**config.mk**
```make
export PLATFORM = asap7
export DESIGN_NAME = bus_arbiter
export DESIGN_NICKNAME = d
export VERILOG_FILES = /design/src/rtl/bus_arb_pkg.sv /design/src/rtl/bus_hold_timer.sv /design/src/rtl/bus_arbiter.sv
export SDC_FILE = /design/constraint.sdc
export NUM_CORES = 1
export LEC_CHECK = 0
export BUFFER_PORTS_ARGS = -buffer_cell BUFx2_ASAP7_75t_R
export CAP_MARGIN = 15
export CORE_MARGIN = 1.5
export CORE_UTILIZATION = 45
export CORNER = TC
export DETAILED_ROUTE_END_ITERATION = 16
export PLACE_DENSITY = 0.67
export SYNTH_ARGS = -nofsm -noshare
export SYNTH_HDL_FRONTEND = slang
export SYNTH_SLANG_ARGS = --single-unit
```
**constraint.sdc**
```tcl
# times in ps, capacitances in fF
create_clock -name Clock -period 293 [get_ports Clock]
set_input_delay 14.65 -clock Clock [delete_from_list [all_inputs] [get_ports Clock]]
set_output_delay 14.65 -clock Clock [all_outputs]
set_load 5 [all_outputs]
```
**src/rtl/bus_arb_pkg.sv**
```systemverilog
// bus_arb_pkg: shared types and constants for the two-source bus arbiter.
//   state_t : arbiter sequencing states
//   src_t   : source identifier (SRC1 / SRC2)
//   CTL_*   : 2-bit mux select codes driven onto Control
package bus_arb_pkg;

  typedef enum logic [1:0] {
    IDLE = 2'b00,
    TURN = 2'b01,
    OWN1 = 2'b10,
    OWN2 = 2'b11
  } state_t;

  typedef enum logic {
    SRC1 = 1'b0,
    SRC2 = 1'b1
  } src_t;

  localparam logic [1:0] CTL_IN1  = 2'b00;  // bus <- source 1
  localparam logic [1:0] CTL_IN2  = 2'b01;  // bus <- source 2
  localparam logic [1:0] CTL_TURN = 2'b10;  // bus <- 4'b0011 turnaround
  localparam logic [1:0] CTL_IDLE = 2'b11;  // bus <- 4'b0000

endpackage

```
**src/rtl/bus_hold_timer.sv**
```systemverilog
// bus_hold_timer: saturating count of owned cycles.
//   i_clk, i_rst_n : clock, async active-low reset
//   i_clr          : hold count at zero (asserted while nobody owns the bus)
//   i_en           : an owned cycle is in progress
//   o_expired      : the current owned cycle is the MAX_HOLD-th one
// The counter saturates at MAX_HOLD; width is clog2(MAX_HOLD+1).
module bus_hold_timer #(
  parameter int MAX_HOLD = 8
) (
  input  logic i_clk,
  input  logic i_rst_n,
  input  logic i_clr,
  input  logic i_en,
  output logic o_expired
);

  localparam int CW = $clog2(MAX_HOLD + 1);
  localparam logic [CW-1:0] CNT_MAX  = CW'(MAX_HOLD);
  localparam logic [CW-1:0] CNT_LAST = CW'(MAX_HOLD - 1);

  logic [CW-1:0] r_cnt;

  always_ff @(posedge i_clk or negedge i_rst_n) begin
    if (!i_rst_n)                      r_cnt <= '0;
    else if (i_clr)                    r_cnt <= '0;
    else if (i_en && r_cnt != CNT_MAX) r_cnt <= r_cnt + CW'(1);
  end

  // The count reaches MAX_HOLD on the edge that closes this cycle, so the
  // owner is released after exactly MAX_HOLD owned cycles.
  assign o_expired = i_en && (r_cnt >= CNT_LAST);

endmodule

```
**src/rtl/bus_arbiter.sv**
```systemverilog
// bus_arbiter: two-requester arbiter/sequencer for the shared 4-bit bus mux.
//   Clock, Reset_n    : clock (rising edge), async active-low reset
//   Req1, Req2        : bus requests, held high until done
//   Done1, Done2      : one-cycle release strobes (ignored unless owner)
//   Grant1, Grant2    : registered ownership grants
//   Control           : mux select (00 src1, 01 src2, 10 turnaround, 11 idle)
//   Busy              : high in any state other than IDLE
//   Timeout           : one-cycle pulse on the TURN following a forced release
// Optional feature macro: BUS_ARB_TIMEOUT_EN enables the hold timer and
// forced release after MAX_HOLD owned cycles while the other side waits.
module bus_arbiter
  import bus_arb_pkg::*;
#(
  parameter int MAX_HOLD = 8
) (
  input  logic       Clock,
  input  logic       Reset_n,
  input  logic       Req1,
  input  logic       Req2,
  input  logic       Done1,
  input  logic       Done2,
  output logic       Grant1,
  output logic       Grant2,
  output logic [1:0] Control,
  output logic       Busy,
  output logic       Timeout
);

  state_t     r_state;
  src_t       r_next;
  src_t       r_last;
  logic       r_grant1, r_grant2, r_busy, r_timeout;
  logic [1:0] r_ctl;

  logic w_owning, w_expired, w_force;
  logic w_req_tgt, w_req_oth;

  assign w_owning  = (r_state == OWN1) || (r_state == OWN2);
  assign w_req_tgt = (r_next == SRC1) ? Req1 : Req2;
  assign w_req_oth = (r_next == SRC1) ? Req2 : Req1;

`ifdef BUS_ARB_TIMEOUT_EN
  bus_hold_timer #(.MAX_HOLD(MAX_HOLD)) u_hold (
    .i_clk    (Clock),
    .i_rst_n  (Reset_n),
    .i_clr    (!w_owning),
    .i_en     (w_owning),
    .o_expired(w_expired)
  );
`else
  assign w_expired = 1'b0;
`endif

  // Forced release only makes sense when the other side is waiting.
  assign w_force = w_expired && ((r_state == OWN1) ? Req2 : Req1);

  always_ff @(posedge Clock or negedge Reset_n) begin
    if (!Reset_n) begin
      r_state   <= IDLE;
      r_next    <= SRC1;
      r_last    <= SRC2;
      r_grant1  <= 1'b0;
      r_grant2  <= 1'b0;
      r_ctl     <= CTL_IDLE;
      r_busy    <= 1'b0;
      r_timeout <= 1'b0;
    end else begin
      r_timeout <= 1'b0;
      case (r_state)
        IDLE: begin
          if (Req1 || Req2) begin
            r_state <= TURN;
            r_ctl   <= CTL_TURN;
            r_busy  <= 1'b1;
            // Round-robin on contention: favour whoever did not own last.
            if (Req1 && Req2) r_next <= (r_last == SRC1) ? SRC2 : SRC1;
            else              r_next <= Req1 ? SRC1 : SRC2;
          end
        end
        TURN: begin
          if (w_req_tgt) begin
            r_state  <= (r_next == SRC1) ? OWN1 : OWN2;
            r_ctl    <= (r_next == SRC1) ? CTL_IN1 : CTL_IN2;
            r_grant1 <= (r_next == SRC1);
            r_grant2 <= (r_next == SRC2);
          end else if (w_req_oth) begin
            // Target withdrew; retarget without leaving the turnaround.
            r_next <= (r_next == SRC1) ? SRC2 : SRC1;
          end else begin
            r_state <= IDLE;
            r_ctl   <= CTL_IDLE;
            r_busy  <= 1'b0;
          end
        end
        OWN1: begin
          if (Done1 || !Req1 || w_force) begin
            r_last   <= SRC1;
            r_grant1 <= 1'b0;
            if (Req2) begin
              r_state   <= TURN;
              r_next    <= SRC2;
              r_ctl     <= CTL_TURN;
              r_timeout <= w_force && Req1 && !Done1;
            end else begin
              r_state <= IDLE;
              r_ctl   <= CTL_IDLE;
              r_busy  <= 1'b0;
            end
          end
        end
        OWN2: begin
          if (Done2 || !Req2 || w_force) begin
            r_last   <= SRC2;
            r_grant2 <= 1'b0;
            if (Req1) begin
              r_state   <= TURN;
              r_next    <= SRC1;
              r_ctl     <= CTL_TURN;
              r_timeout <= w_force && Req2 && !Done2;
            end else begin
              r_state <= IDLE;
              r_ctl   <= CTL_IDLE;
              r_busy  <= 1'b0;
            end
          end
        end
        default: begin
          r_state  <= IDLE;
          r_ctl    <= CTL_IDLE;
          r_grant1 <= 1'b0;
          r_grant2 <= 1'b0;
          r_busy   <= 1'b0;
        end
      endcase
    end
  end

  assign Grant1  = r_grant1;
  assign Grant2  = r_grant2;
  assign Control = r_ctl;
  assign Busy    = r_busy;
  assign Timeout = r_timeout;

endmodule

```
After elaboration in Yosys (flattened, before gate mapping)
Index checks and enable logic that the tools add are counted.

storage, ports and cells
  output and inout port bits = 6
  input port bits = 6
  register bits after elaboration = 9
  logic and storage cells = 87

operators by class
  reductions and logical operators = 16
  equality and inequality tests = 15
  bitwise logic cells = 1
  multiplexer cells = 48

operators by type and width
  cell                                           count
  2-to-1 mux 1 bit                               31
  2-to-1 mux 2 bit                               10
  != test 2 bit, second input constant           9
  case mux 2 bit (4 select lines)                2
  AND reduction 7 bit                            2
  AND reduction 3 bit                            3
  case mux 1 bit (4 select lines)                2
  case mux 1 bit (2 select lines)                3
  nonzero test 2 bit                             3
  == test 2 bit, second input constant           2
  != test 2 x 1 -> 1 bit, second input constant  2
  AND reduction 4 bit                            1
  logical OR 1 bit                               3
  != test 3 bit, second input constant           1
  == test 2 x 1 -> 1 bit, second input constant  1
  zero test 1 bit                                2
  zero test 2 bit                                1
  logical AND 1 bit                              1
  inverter 1 bit                                 1

Longest topological paths before layout
Gate-level depths: netlist of the first run.

  depth in word-level cells = 4
  mapped depth = 6
  mapped depth without buffers = 5

Worst setup path before layout of the first run
OpenSTA, ideal clock, no wires.

  path kind = register to register
  from = register r_state[1]
  to = register r_ctl[1] (netlist: Control[1])
  clock period less this slack = 223.3 ps
  buffers on the path = 0
  cell stages (with the launch flop) = 6
  required time = 268.6 ps
  arrival time = 198.9 ps
  setup time = 24.4 ps
  slack = 69.7 ps
  cells stage by stage = DFFASRHQNx1 > AND2x2 > AND3x2 > OR3x2 > OR2x2 > AOI21x1

between the ends
  word-level cells in the longest chain between the ends = 3
  elaborated cells on any way between the ends = 10
  classes of those cells = eq/ne: 7; mux: 1; reduce/logical: 2

RTL lines
  what                                                    line               text
  start: declaration                                      bus_arbiter.sv:29  state_t r_state;
  start signal: assignment                                bus_arbiter.sv:82  r_state <= (r_next == SRC1) ? OWN1 : OWN2;
  == test 2 x 1 -> 1 bit (tied with other cells)          bus_arbiter.sv:69  case (r_state)
  != test 3 bit (no source line) (tied with other cells)  --
  AND reduction 4 bit (no source line)                    --
  end signal: assignment                                  bus_arbiter.sv:83  r_ctl <= (r_next == SRC1) ? CTL_IN1 : CTL_IN2;
  end: declaration                                        bus_arbiter.sv:33  logic [1:0] r_ctl;

Several ways; a longest one is shown, not always the timed one.
A chain may end at the register's enable or synchronous reset.

Worst setup path after layout of the first run
  from = register r_state[1]
  to = register r_state[0]

between the ends
  word-level cells in the longest chain between the ends = 3
  elaborated cells on any way between the ends = 10
  classes of those cells = eq/ne: 7; mux: 1; reduce/logical: 2

RTL lines
  what                                                    line
  == test 2 x 1 -> 1 bit (tied with other cells)          bus_arbiter.sv:69
  != test 3 bit (no source line) (tied with other cells)  --
  AND reduction 4 bit (no source line)                    --

Several ways; a longest one is shown, not always the timed one.

==> results.cfg, run 1 <==
[setup_path]
rr_worst_depth = 5
crit_required_ps = 316
ff2ff_setup_slack_ps = 40
cp-start-kind = flop
cp.arrival_ps = 276
critPathMaxStageDelay_ps = 89
endpoint_kind = flop
crit_type = flop to flop
r2r-end = r_state[0]
path_max_fanout = 8
worstReg2RegStart = r_state[1]
worstPathCellList = INVx2, AND4x2, OR3x2, OR2x2, OA21x2
critPathSlowestCell = DFFASRHQNx1

[clock_tree]
cts_resized = 0
cts_setup_buffers = 0
cts.sinks = 9
cts_tree = built
cts_max_level = 1
root_buffer = BUFx2
max-clock-path-buffers = 2
cts_hold_buffers = 2
clk_latency_ps = 39
cts.clk_slew.worst_paths_ps = 19
cts_made_buffers = 3

[final_layout]
fin_nets = 107
synthToLayoutAreaGrowth_pct = 19.4
fin_util_pct = 59.4
diodes = 0
drive_gt1_share_pct = 41.0

[grt]
grt_max_degree = 11
overflow = 0
grt_pass1_vias = 700
grtUsageTotal_pct = 4.18
grt_pass1_wl_um = 311

[flow_run]
drv_cap = 0

[detailed_routing]
drtAntennaViolNets = 0
drc = 0
routed-wl-m3_um = 93
wl_m2_um = 73
drt_first_pass_iters = 3
drt_iter0_drc = 26
wl_m4_um = 14
vias = 776
wl_um = 190
routed.top_layer = M5
wl_per_cell_um = 1.44
viasPerCell = 5.88

[placement]
port_buffers = 10
gp_congestion = 0.490
dp_hpwl_um = 145

[power_and_ir_drop]
pwr_density_cell_mw_per_mm2 = 22700
ir_worst_vdd_uv = 6740
p_leak_nw = 7.92

[synthesis]
synth-xor-area-share_pct = 0
synth_area_um2 = 9.97
synth_compound_area_share_pct = 26.8
synthArstFlopShare_pct = 100
seq_area_frac_synth_pct = 34.2
synth_comb_area_leader = compound AO/OA/AOI/OAI gates
synth.distinct_cells = 30
synth_fa_ha_area_share_pct = 1.32
synth_warnings = 1
postSynthCellCount = 80
synthFlopType = DFFASRHQNx1
yosys_register_bits = 9
avgSynthCellArea_um2 = 0.125
synth-simple-area-share_pct = 23.2

[sta]
fmax_mhz = 3960
setup_tns_ps = 0
timing.final.crit_period_ps = 253
worstMarginPinSlew_ps = 75.2
setup_viol = 0
rsz0062_at_grt = false
period_share_pct = 86.3
finalMaxSlewViolations = 0
maxSlewHeadroom_pct = 76.5
clock-skew-final_ps = 2.74
hold_viol_final = 0

[status]
status = finished clean

[hold_path]
hp-class = input port to asynchronous set/reset pin

[floorplanning]
chipHeight_um = 7.71
core_area_um2 = 20.1
start_util_pct = 49.7
die_w_um = 7.71
ioPinCount = 12
row_count = 16
dieArea_um2 = 59.4
registers in the layout, summed over array words and instances (netlist names):
signal	flops
r_state	2
Grant2	1
r_next	1
Control	2
Busy	1
Grant1	1
r_last	1
kinds of logic after synthesis:
logic type,count (synthesis)
buf+inv,19
compound gates,24
flops,9
fa+ha+maj,1
other cells,2
simple gates,25
layout by cell type, fill, tap and decap left out, types with 3 or more instances in the layout:
| master | n |
|---|---|
| DFFASRHQNx1 | 9 |
| TIEHIx1 | 9 |
| NOR2x1 | 5 |
| OA21x2 | 7 |
| INVx1 | 10 |
| AND4x2 | 3 |
| AO21x1 | 6 |
| OR3x1 | 4 |
| AND3x1 | 4 |
| BUFx2 | 16 |
worst max path at each step:
stage / end / slack [ps] / depth (start not counted) / from
6_report: r_state[0] / 40 / 5 / r_state[1]
3_5_place_dp: r_state[0] / 43 / 5 / r_state[1]
5_1_grt: r_state[0] / 34 / 5 / r_state[1]
2_1_floorplan: Control[1] / 70 / 5 / r_state[1]
3_3_place_gp: r_state[0] / 41 / 5 / r_state[1]
4_1_cts: r_state[0] / 41 / 5 / r_state[1]
where the power goes:
part	switching, mW	internal (mW)	total [mW]	leakage [nW]
Combinational	0.0810	0.0778	0.159	6.04
Sequential	0.0228	0.0622	0.0849	1.61
Clock	0.0131	0.0138	0.0269	0.273
through the flow:
step	area, um2	instances	hold slack, ps	setup WS (ps)	total power, mW
after CTS	11.9	132	1.23	40.6	0.271
after detailed placement	11.5	126	18.0	43.2	0.243
after global placement	11.5	126	17.8	41.4	0.244
after global routing	11.9	132	0.183	33.8	0.281
final	11.9	132	0.768	40.2	0.271
after floorplan	10.3	88	-12.0	69.7	0.225
metal layers:
metal	GRT usage (%)	vias up
M1	-	302
M2	8.43	430
M3	8.27	35
M4	1.54	9
M5	2.13	0
M6	0	0
M7	0	-
final cells by class:
| cell class | count | area, um2 |
|---|---|---|
| clock buffer | 4 | 0.292 |
| fill | 99 | 8.15 |
| inverter | 13 | 0.671 |
| multi-input combinational | 50 | 5.12 |
| sequential | 9 | 3.41 |
| tap | 32 | 0.933 |
| tie | 10 | 0.437 |
| timing repair buffer | 14 | 1.05 |
critical path, delay by kind of cell (launching register included):
kind | cells | cell delay (ps)
and+or+nand+nor | 3 | 95
DFF | 1 | 89
buffers and inverters | 1 | 29
AOI/OAI and AO/OA | 1 | 23
cells in the mapped netlist (3+ instances only):
master | number | area [um2]
INVx1 | 10 | 0.437
DFFASRHQNx1 | 9 | 3.41
OA21x2 | 7 | 0.714
AO21x1 | 6 | 0.525
NOR2x1 | 5 | 0.437
AND3x1 | 4 | 0.350
OR3x1 | 4 | 0.350
AND4x2 | 3 | 0.350
BUFx6f | 3 | 0.437
(Power assumes the default switching activity.)
==> run 2, diff against run 1 <==
Settings changed: MAX_ROUTING_LAYER from default to M5, SLEW_MARGIN from default to 20.
==> results.cfg, run 2 (synthesized netlist as in run 1, its figures left out) <==
[status]
status = finished clean

[setup_path]
endpoint_kind = flop
crit_type = flop to flop
path_max_fanout = 8
ff2ff_setup_slack_ps = 38
crit_required_ps = 316
rr_worst_depth = 5
r2r-end = r_state[0]
cp-start-kind = flop
critPathSlowestCell = DFFASRHQNx1
worstPathCellList = INVx2, AND4x2, OR3x2, OR2x2, OA21x2
worstReg2RegStart = r_state[1]
cp.arrival_ps = 278
crit_path_start = r_state[1]
critPathMaxStageDelay_ps = 90
crit_end = r_state[0]

[detailed_routing]
drtAntennaViolNets = 0
wl_um = 191
vias = 766
drc = 0
routed.top_layer = M5
drt_first_pass_iters = 2
viasPerCell = 5.80
drt_iter0_drc = 16
wl_per_cell_um = 1.45
wl_m4_um = 17
wl_m2_um = 72
routed-wl-m3_um = 92

[clock_tree]
cts.sinks = 9
max-clock-path-buffers = 2
cts_made_buffers = 3
cts_max_level = 1
root_buffer = BUFx2
clk_latency_ps = 39
cts_resized = 0
cts_setup_buffers = 0
cts.clk_slew.worst_paths_ps = 18
cts_tree = built

[sta]
finalWorstSetupSlack_ps = 38.2
setup_tns_ps = 0
clock-skew-final_ps = 2.16
fmax_mhz = 3920
worstMarginPinSlew_ps = 77.9
finalHoldWorstSlack_ps = 2.23
maxSlewHeadroom_pct = 75.6
finalMaxSlewViolations = 0
setup_viol = 0
period_share_pct = 87.0
timing.final.crit_period_ps = 255
hold_viol_final = 0
rsz0062_at_grt = false

[final_layout]
drive_gt1_share_pct = 41.0
diodes = 0
most-common-layout-cells = BUFx2, INVx1, DFFASRHQNx1, TIEHIx1, OA21x2
fin_util_pct = 59.4
synthToLayoutAreaGrowth_pct = 19.4
fin_nets = 107
design_area_um2 = 11.9
stdcell_count = 132
final_common_cell = BUFx2

[placement]
port_buffers = 10
pre_cts_ws_ps = 40.8
gp_congestion = 0.504
placed_area_um2 = 11.5
dp.cells = 126
dp_hpwl_um = 149

[floorplanning]
core_area_um2 = 20.1
die_w_um = 7.71
dieArea_um2 = 59.4
start_util_pct = 49.7
row_count = 16
ioPinCount = 12
chipHeight_um = 7.71

[power_and_ir_drop]
clock_power_share_pct = 9.8
finalPower_uw = 271
seq_power_share_pct = 31.4
pwr_density_cell_mw_per_mm2 = 22700
power.switching_uw = 117
combPwrFrac_pct = 58.8
ir_worst_vdd_uv = 7130
swShare_pct = 43.2
internal_power_uw = 154
p_leak_nw = 7.92

[flow_run]
drv_cap = 0

[grt]
grt_pass1_wl_um = 312
grtUsageTotal_pct = 5.33
grt_max_degree = 11
overflow = 0
grt_pass1_vias = 721

[hold_path]
hp-class = input port to asynchronous set/reset pin
run 2: power groups by stage:
stage | registers (mW) | logic, mW | clock network (mW)
global route | 0.0863 | 0.166 | 0.0289
CTS | 0.0849 | 0.159 | 0.0272
floorplan | 0.0750 | 0.150 | 0
finish | 0.0850 | 0.159 | 0.0266
detailed placement | 0.0862 | 0.158 | 0
global placement | 0.0859 | 0.158 | 0
run 2: final cells by class:
| class | count | area (um2) |
|---|---|---|
| Clock buffer | 4 | 0.292 |
| Fill cell | 109 | 8.15 |
| Inverter | 13 | 0.671 |
| Multi-Input combinational cell | 50 | 5.12 |
| Sequential cell | 9 | 3.41 |
| Tap cell | 32 | 0.933 |
| Tie cell | 10 | 0.437 |
| Timing Repair Buffer | 14 | 1.05 |
run 2: how the worst min path moves through the flow:
stage / cells past startpoint / slack, ps / endpoint
finish: 3 / 2 / Grant1
global route: 3 / 0.7 / Grant1
CTS: 3 / 2 / Grant2
detailed placement: 1 / 18 / Grant1
global placement: 1 / 18 / Grant1
floorplan: 0 / -12 / Control[0]
run 2: critical path, delay by kind of cell, from the launching register on:
kind / cells / cell delay [ps]
and+or+nand+nor: 3 / 96
buffers and inverters: 1 / 29
DFF: 1 / 90
AOI/OAI and AO/OA: 1 / 23
run 2: what timing repair did:
action,CTS,global route
endpoints found under the setup margin,0,0
endpoints found under the hold margin,9,0
hold buffers,2,0
run 2: routing by layer:
metal  GRT usage (%)  vias to the layer above
M1                 -                      302
M2              8.66                      404
M3              8.27                       51
M4              1.33                        9
M5              1.64                        0
M6                 -                        0
M7                 -                        -
==> run 3, diff against run 2 <==
Clock period 293 ps to 239 ps, I/O delays scaled along.
==> results.cfg, run 3 (synthesized netlist as in run 1, its figures left out) <==
[floorplanning]
ioPinCount = 12
start_util_pct = 49.7
dieArea_um2 = 59.4
die_w_um = 7.71
row_count = 16
chipHeight_um = 7.71
core_area_um2 = 20.1

[clock_tree]
cts.sinks = 9
cts_max_level = 1
cts.clk_slew.worst_paths_ps = 19
max-clock-path-buffers = 2
root_buffer = BUFx2
cts_made_buffers = 3
clk_latency_ps = 39
cts_resized = 0
cts_tree = built

[flow_run]
drv_cap = 0

[power_and_ir_drop]
finalPower_uw = 356
ir_worst_vdd_uv = 7900
p_leak_nw = 9.10
pwr_density_cell_mw_per_mm2 = 27900

[placement]
dp_hpwl_um = 155
dp.cells = 133
port_buffers = 10
gp_congestion = 0.514

[sta]
period_share_pct = 97.9
rsz0062_at_grt = true
setup_viol = 0
finalMaxSlewViolations = 0
worstMarginPinSlew_ps = 73.3
maxSlewHeadroom_pct = 77.1
clock-skew-final_ps = 2.00
timing.final.crit_period_ps = 234
fmax_mhz = 4270
setup_tns_ps = 0
hold_viol_final = 0

[setup_path]
cp.arrival_ps = 268
path_max_fanout = 5
critPathSlowestCell = DFFASRHQNx1
crit_type = flop to flop
cp-start-kind = flop
crit_required_ps = 273
cp_num_buf_inv = 0
worstPathCellList = AND2x2, AND3x2, OR3x2, OR2x2, OA21x2
endpoint_kind = flop
critPathMaxStageDelay_ps = 80
cpLargestDelayFamily = simple AND/OR/NAND/NOR gates

[final_layout]
fin_nets = 117
most-common-layout-cells = BUFx2, INVx1, BUFx3
drive_gt1_share_pct = 46.4
fill_cells = 103
diodes = 0
fin_util_pct = 63.6
final_common_cell = BUFx2
stdcell_count = 142
synthToLayoutAreaGrowth_pct = 27.9

[detailed_routing]
viasPerCell = 5.77
drtAntennaViolNets = 0
drc = 0
vias = 820
drt_iter0_drc = 19
wl_per_cell_um = 1.39
drt_first_pass_iters = 2
wl_um = 198

[grt]
overflow = 0
grtUsageTotal_pct = 5.78
grt_pass1_vias = 738
grt_pass1_wl_um = 334
grt_max_degree = 11

[status]
status = finished clean

[hold_path]
hp-class = input port to flop
==> run 3: changes by cell type in the layout (fill, tap and decap cells not counted), sizes merged <==
cell,delta
BUF,+10
==> run 3: area by class of cell <==
cell class	count	area, um2	share of cell area (%)
Timing Repair Buffer	24	1.90	14.9
Tie cell	10	0.437	3.43
Clock buffer	4	0.292	2.29
Sequential cell	9	3.41	26.7
Tap cell	32	0.933	7.31
Inverter	13	0.671	5.26
Multi-Input combinational cell	50	5.12	40.1
==> run 3: worst paths after layout <==
kind | endpoint | cells after the start | start | slack, ps
setup / recovery | r_state[0] | 5 | r_state[1] | 5
hold / removal | Grant2 | 4 | Done2 | 15
setup reg to reg | r_state[0] | 5 | r_state[1] | 5
hold reg to reg | Control[1] | 1 | Control[1] | 59
max in group asynchronous | Control[0] | 4 | Reset_n | 187
min in group asynchronous | Grant1 | 4 | Reset_n | 16
==> run 3: through the flow <==
step	instance area (um2)	worst slack, ps	hold slack, ps
5_1_grt	12.8	-0.0359	15.5
3_3_place_gp	12.1	7.94	15.2
6_report	12.8	4.95	15.2
3_5_place_dp	12.1	3.53	15.4
2_1_floorplan	10.3	15.7	-14.7
4_1_cts	12.6	3.59	0.647
==> run 3: worst reg2reg max path, stage delays in order, from the launching register on <==
cell,delay (ps)
DFFASRHQNx1,80
AND2x2,34
AND3x2,20
OR3x2,40
OR2x2,31
OA21x2,25
==> run 3: power breakdown <==
group / switching (mW) / internal [mW]
Sequential: 0.0211 / 0.0761
Combinational: 0.111 / 0.115
Clock: 0.0165 / 0.0169
Total: 0.148 / 0.208
==> run 3: routing by layer <==
| layer | track usage, % | wire [um] | up-vias |
|---|---|---|---|
| M3 | 7.85 | 93 | 59 |
| M4 | 1.54 | 19 | 10 |
| M7 | - | 0 | - |
| M2 | 10.7 | 79 | 429 |
| M6 | - | 0 | 0 |
| M1 | - | - | 322 |
| M5 | 1.64 | 6 | 0 |
==> run 3: timing repair <==
item,in CTS,in global routing
hold endpoints to repair,10,2
hold buffers,3,1
setup buffers,0,1
endpoints found under the setup margin,0,3
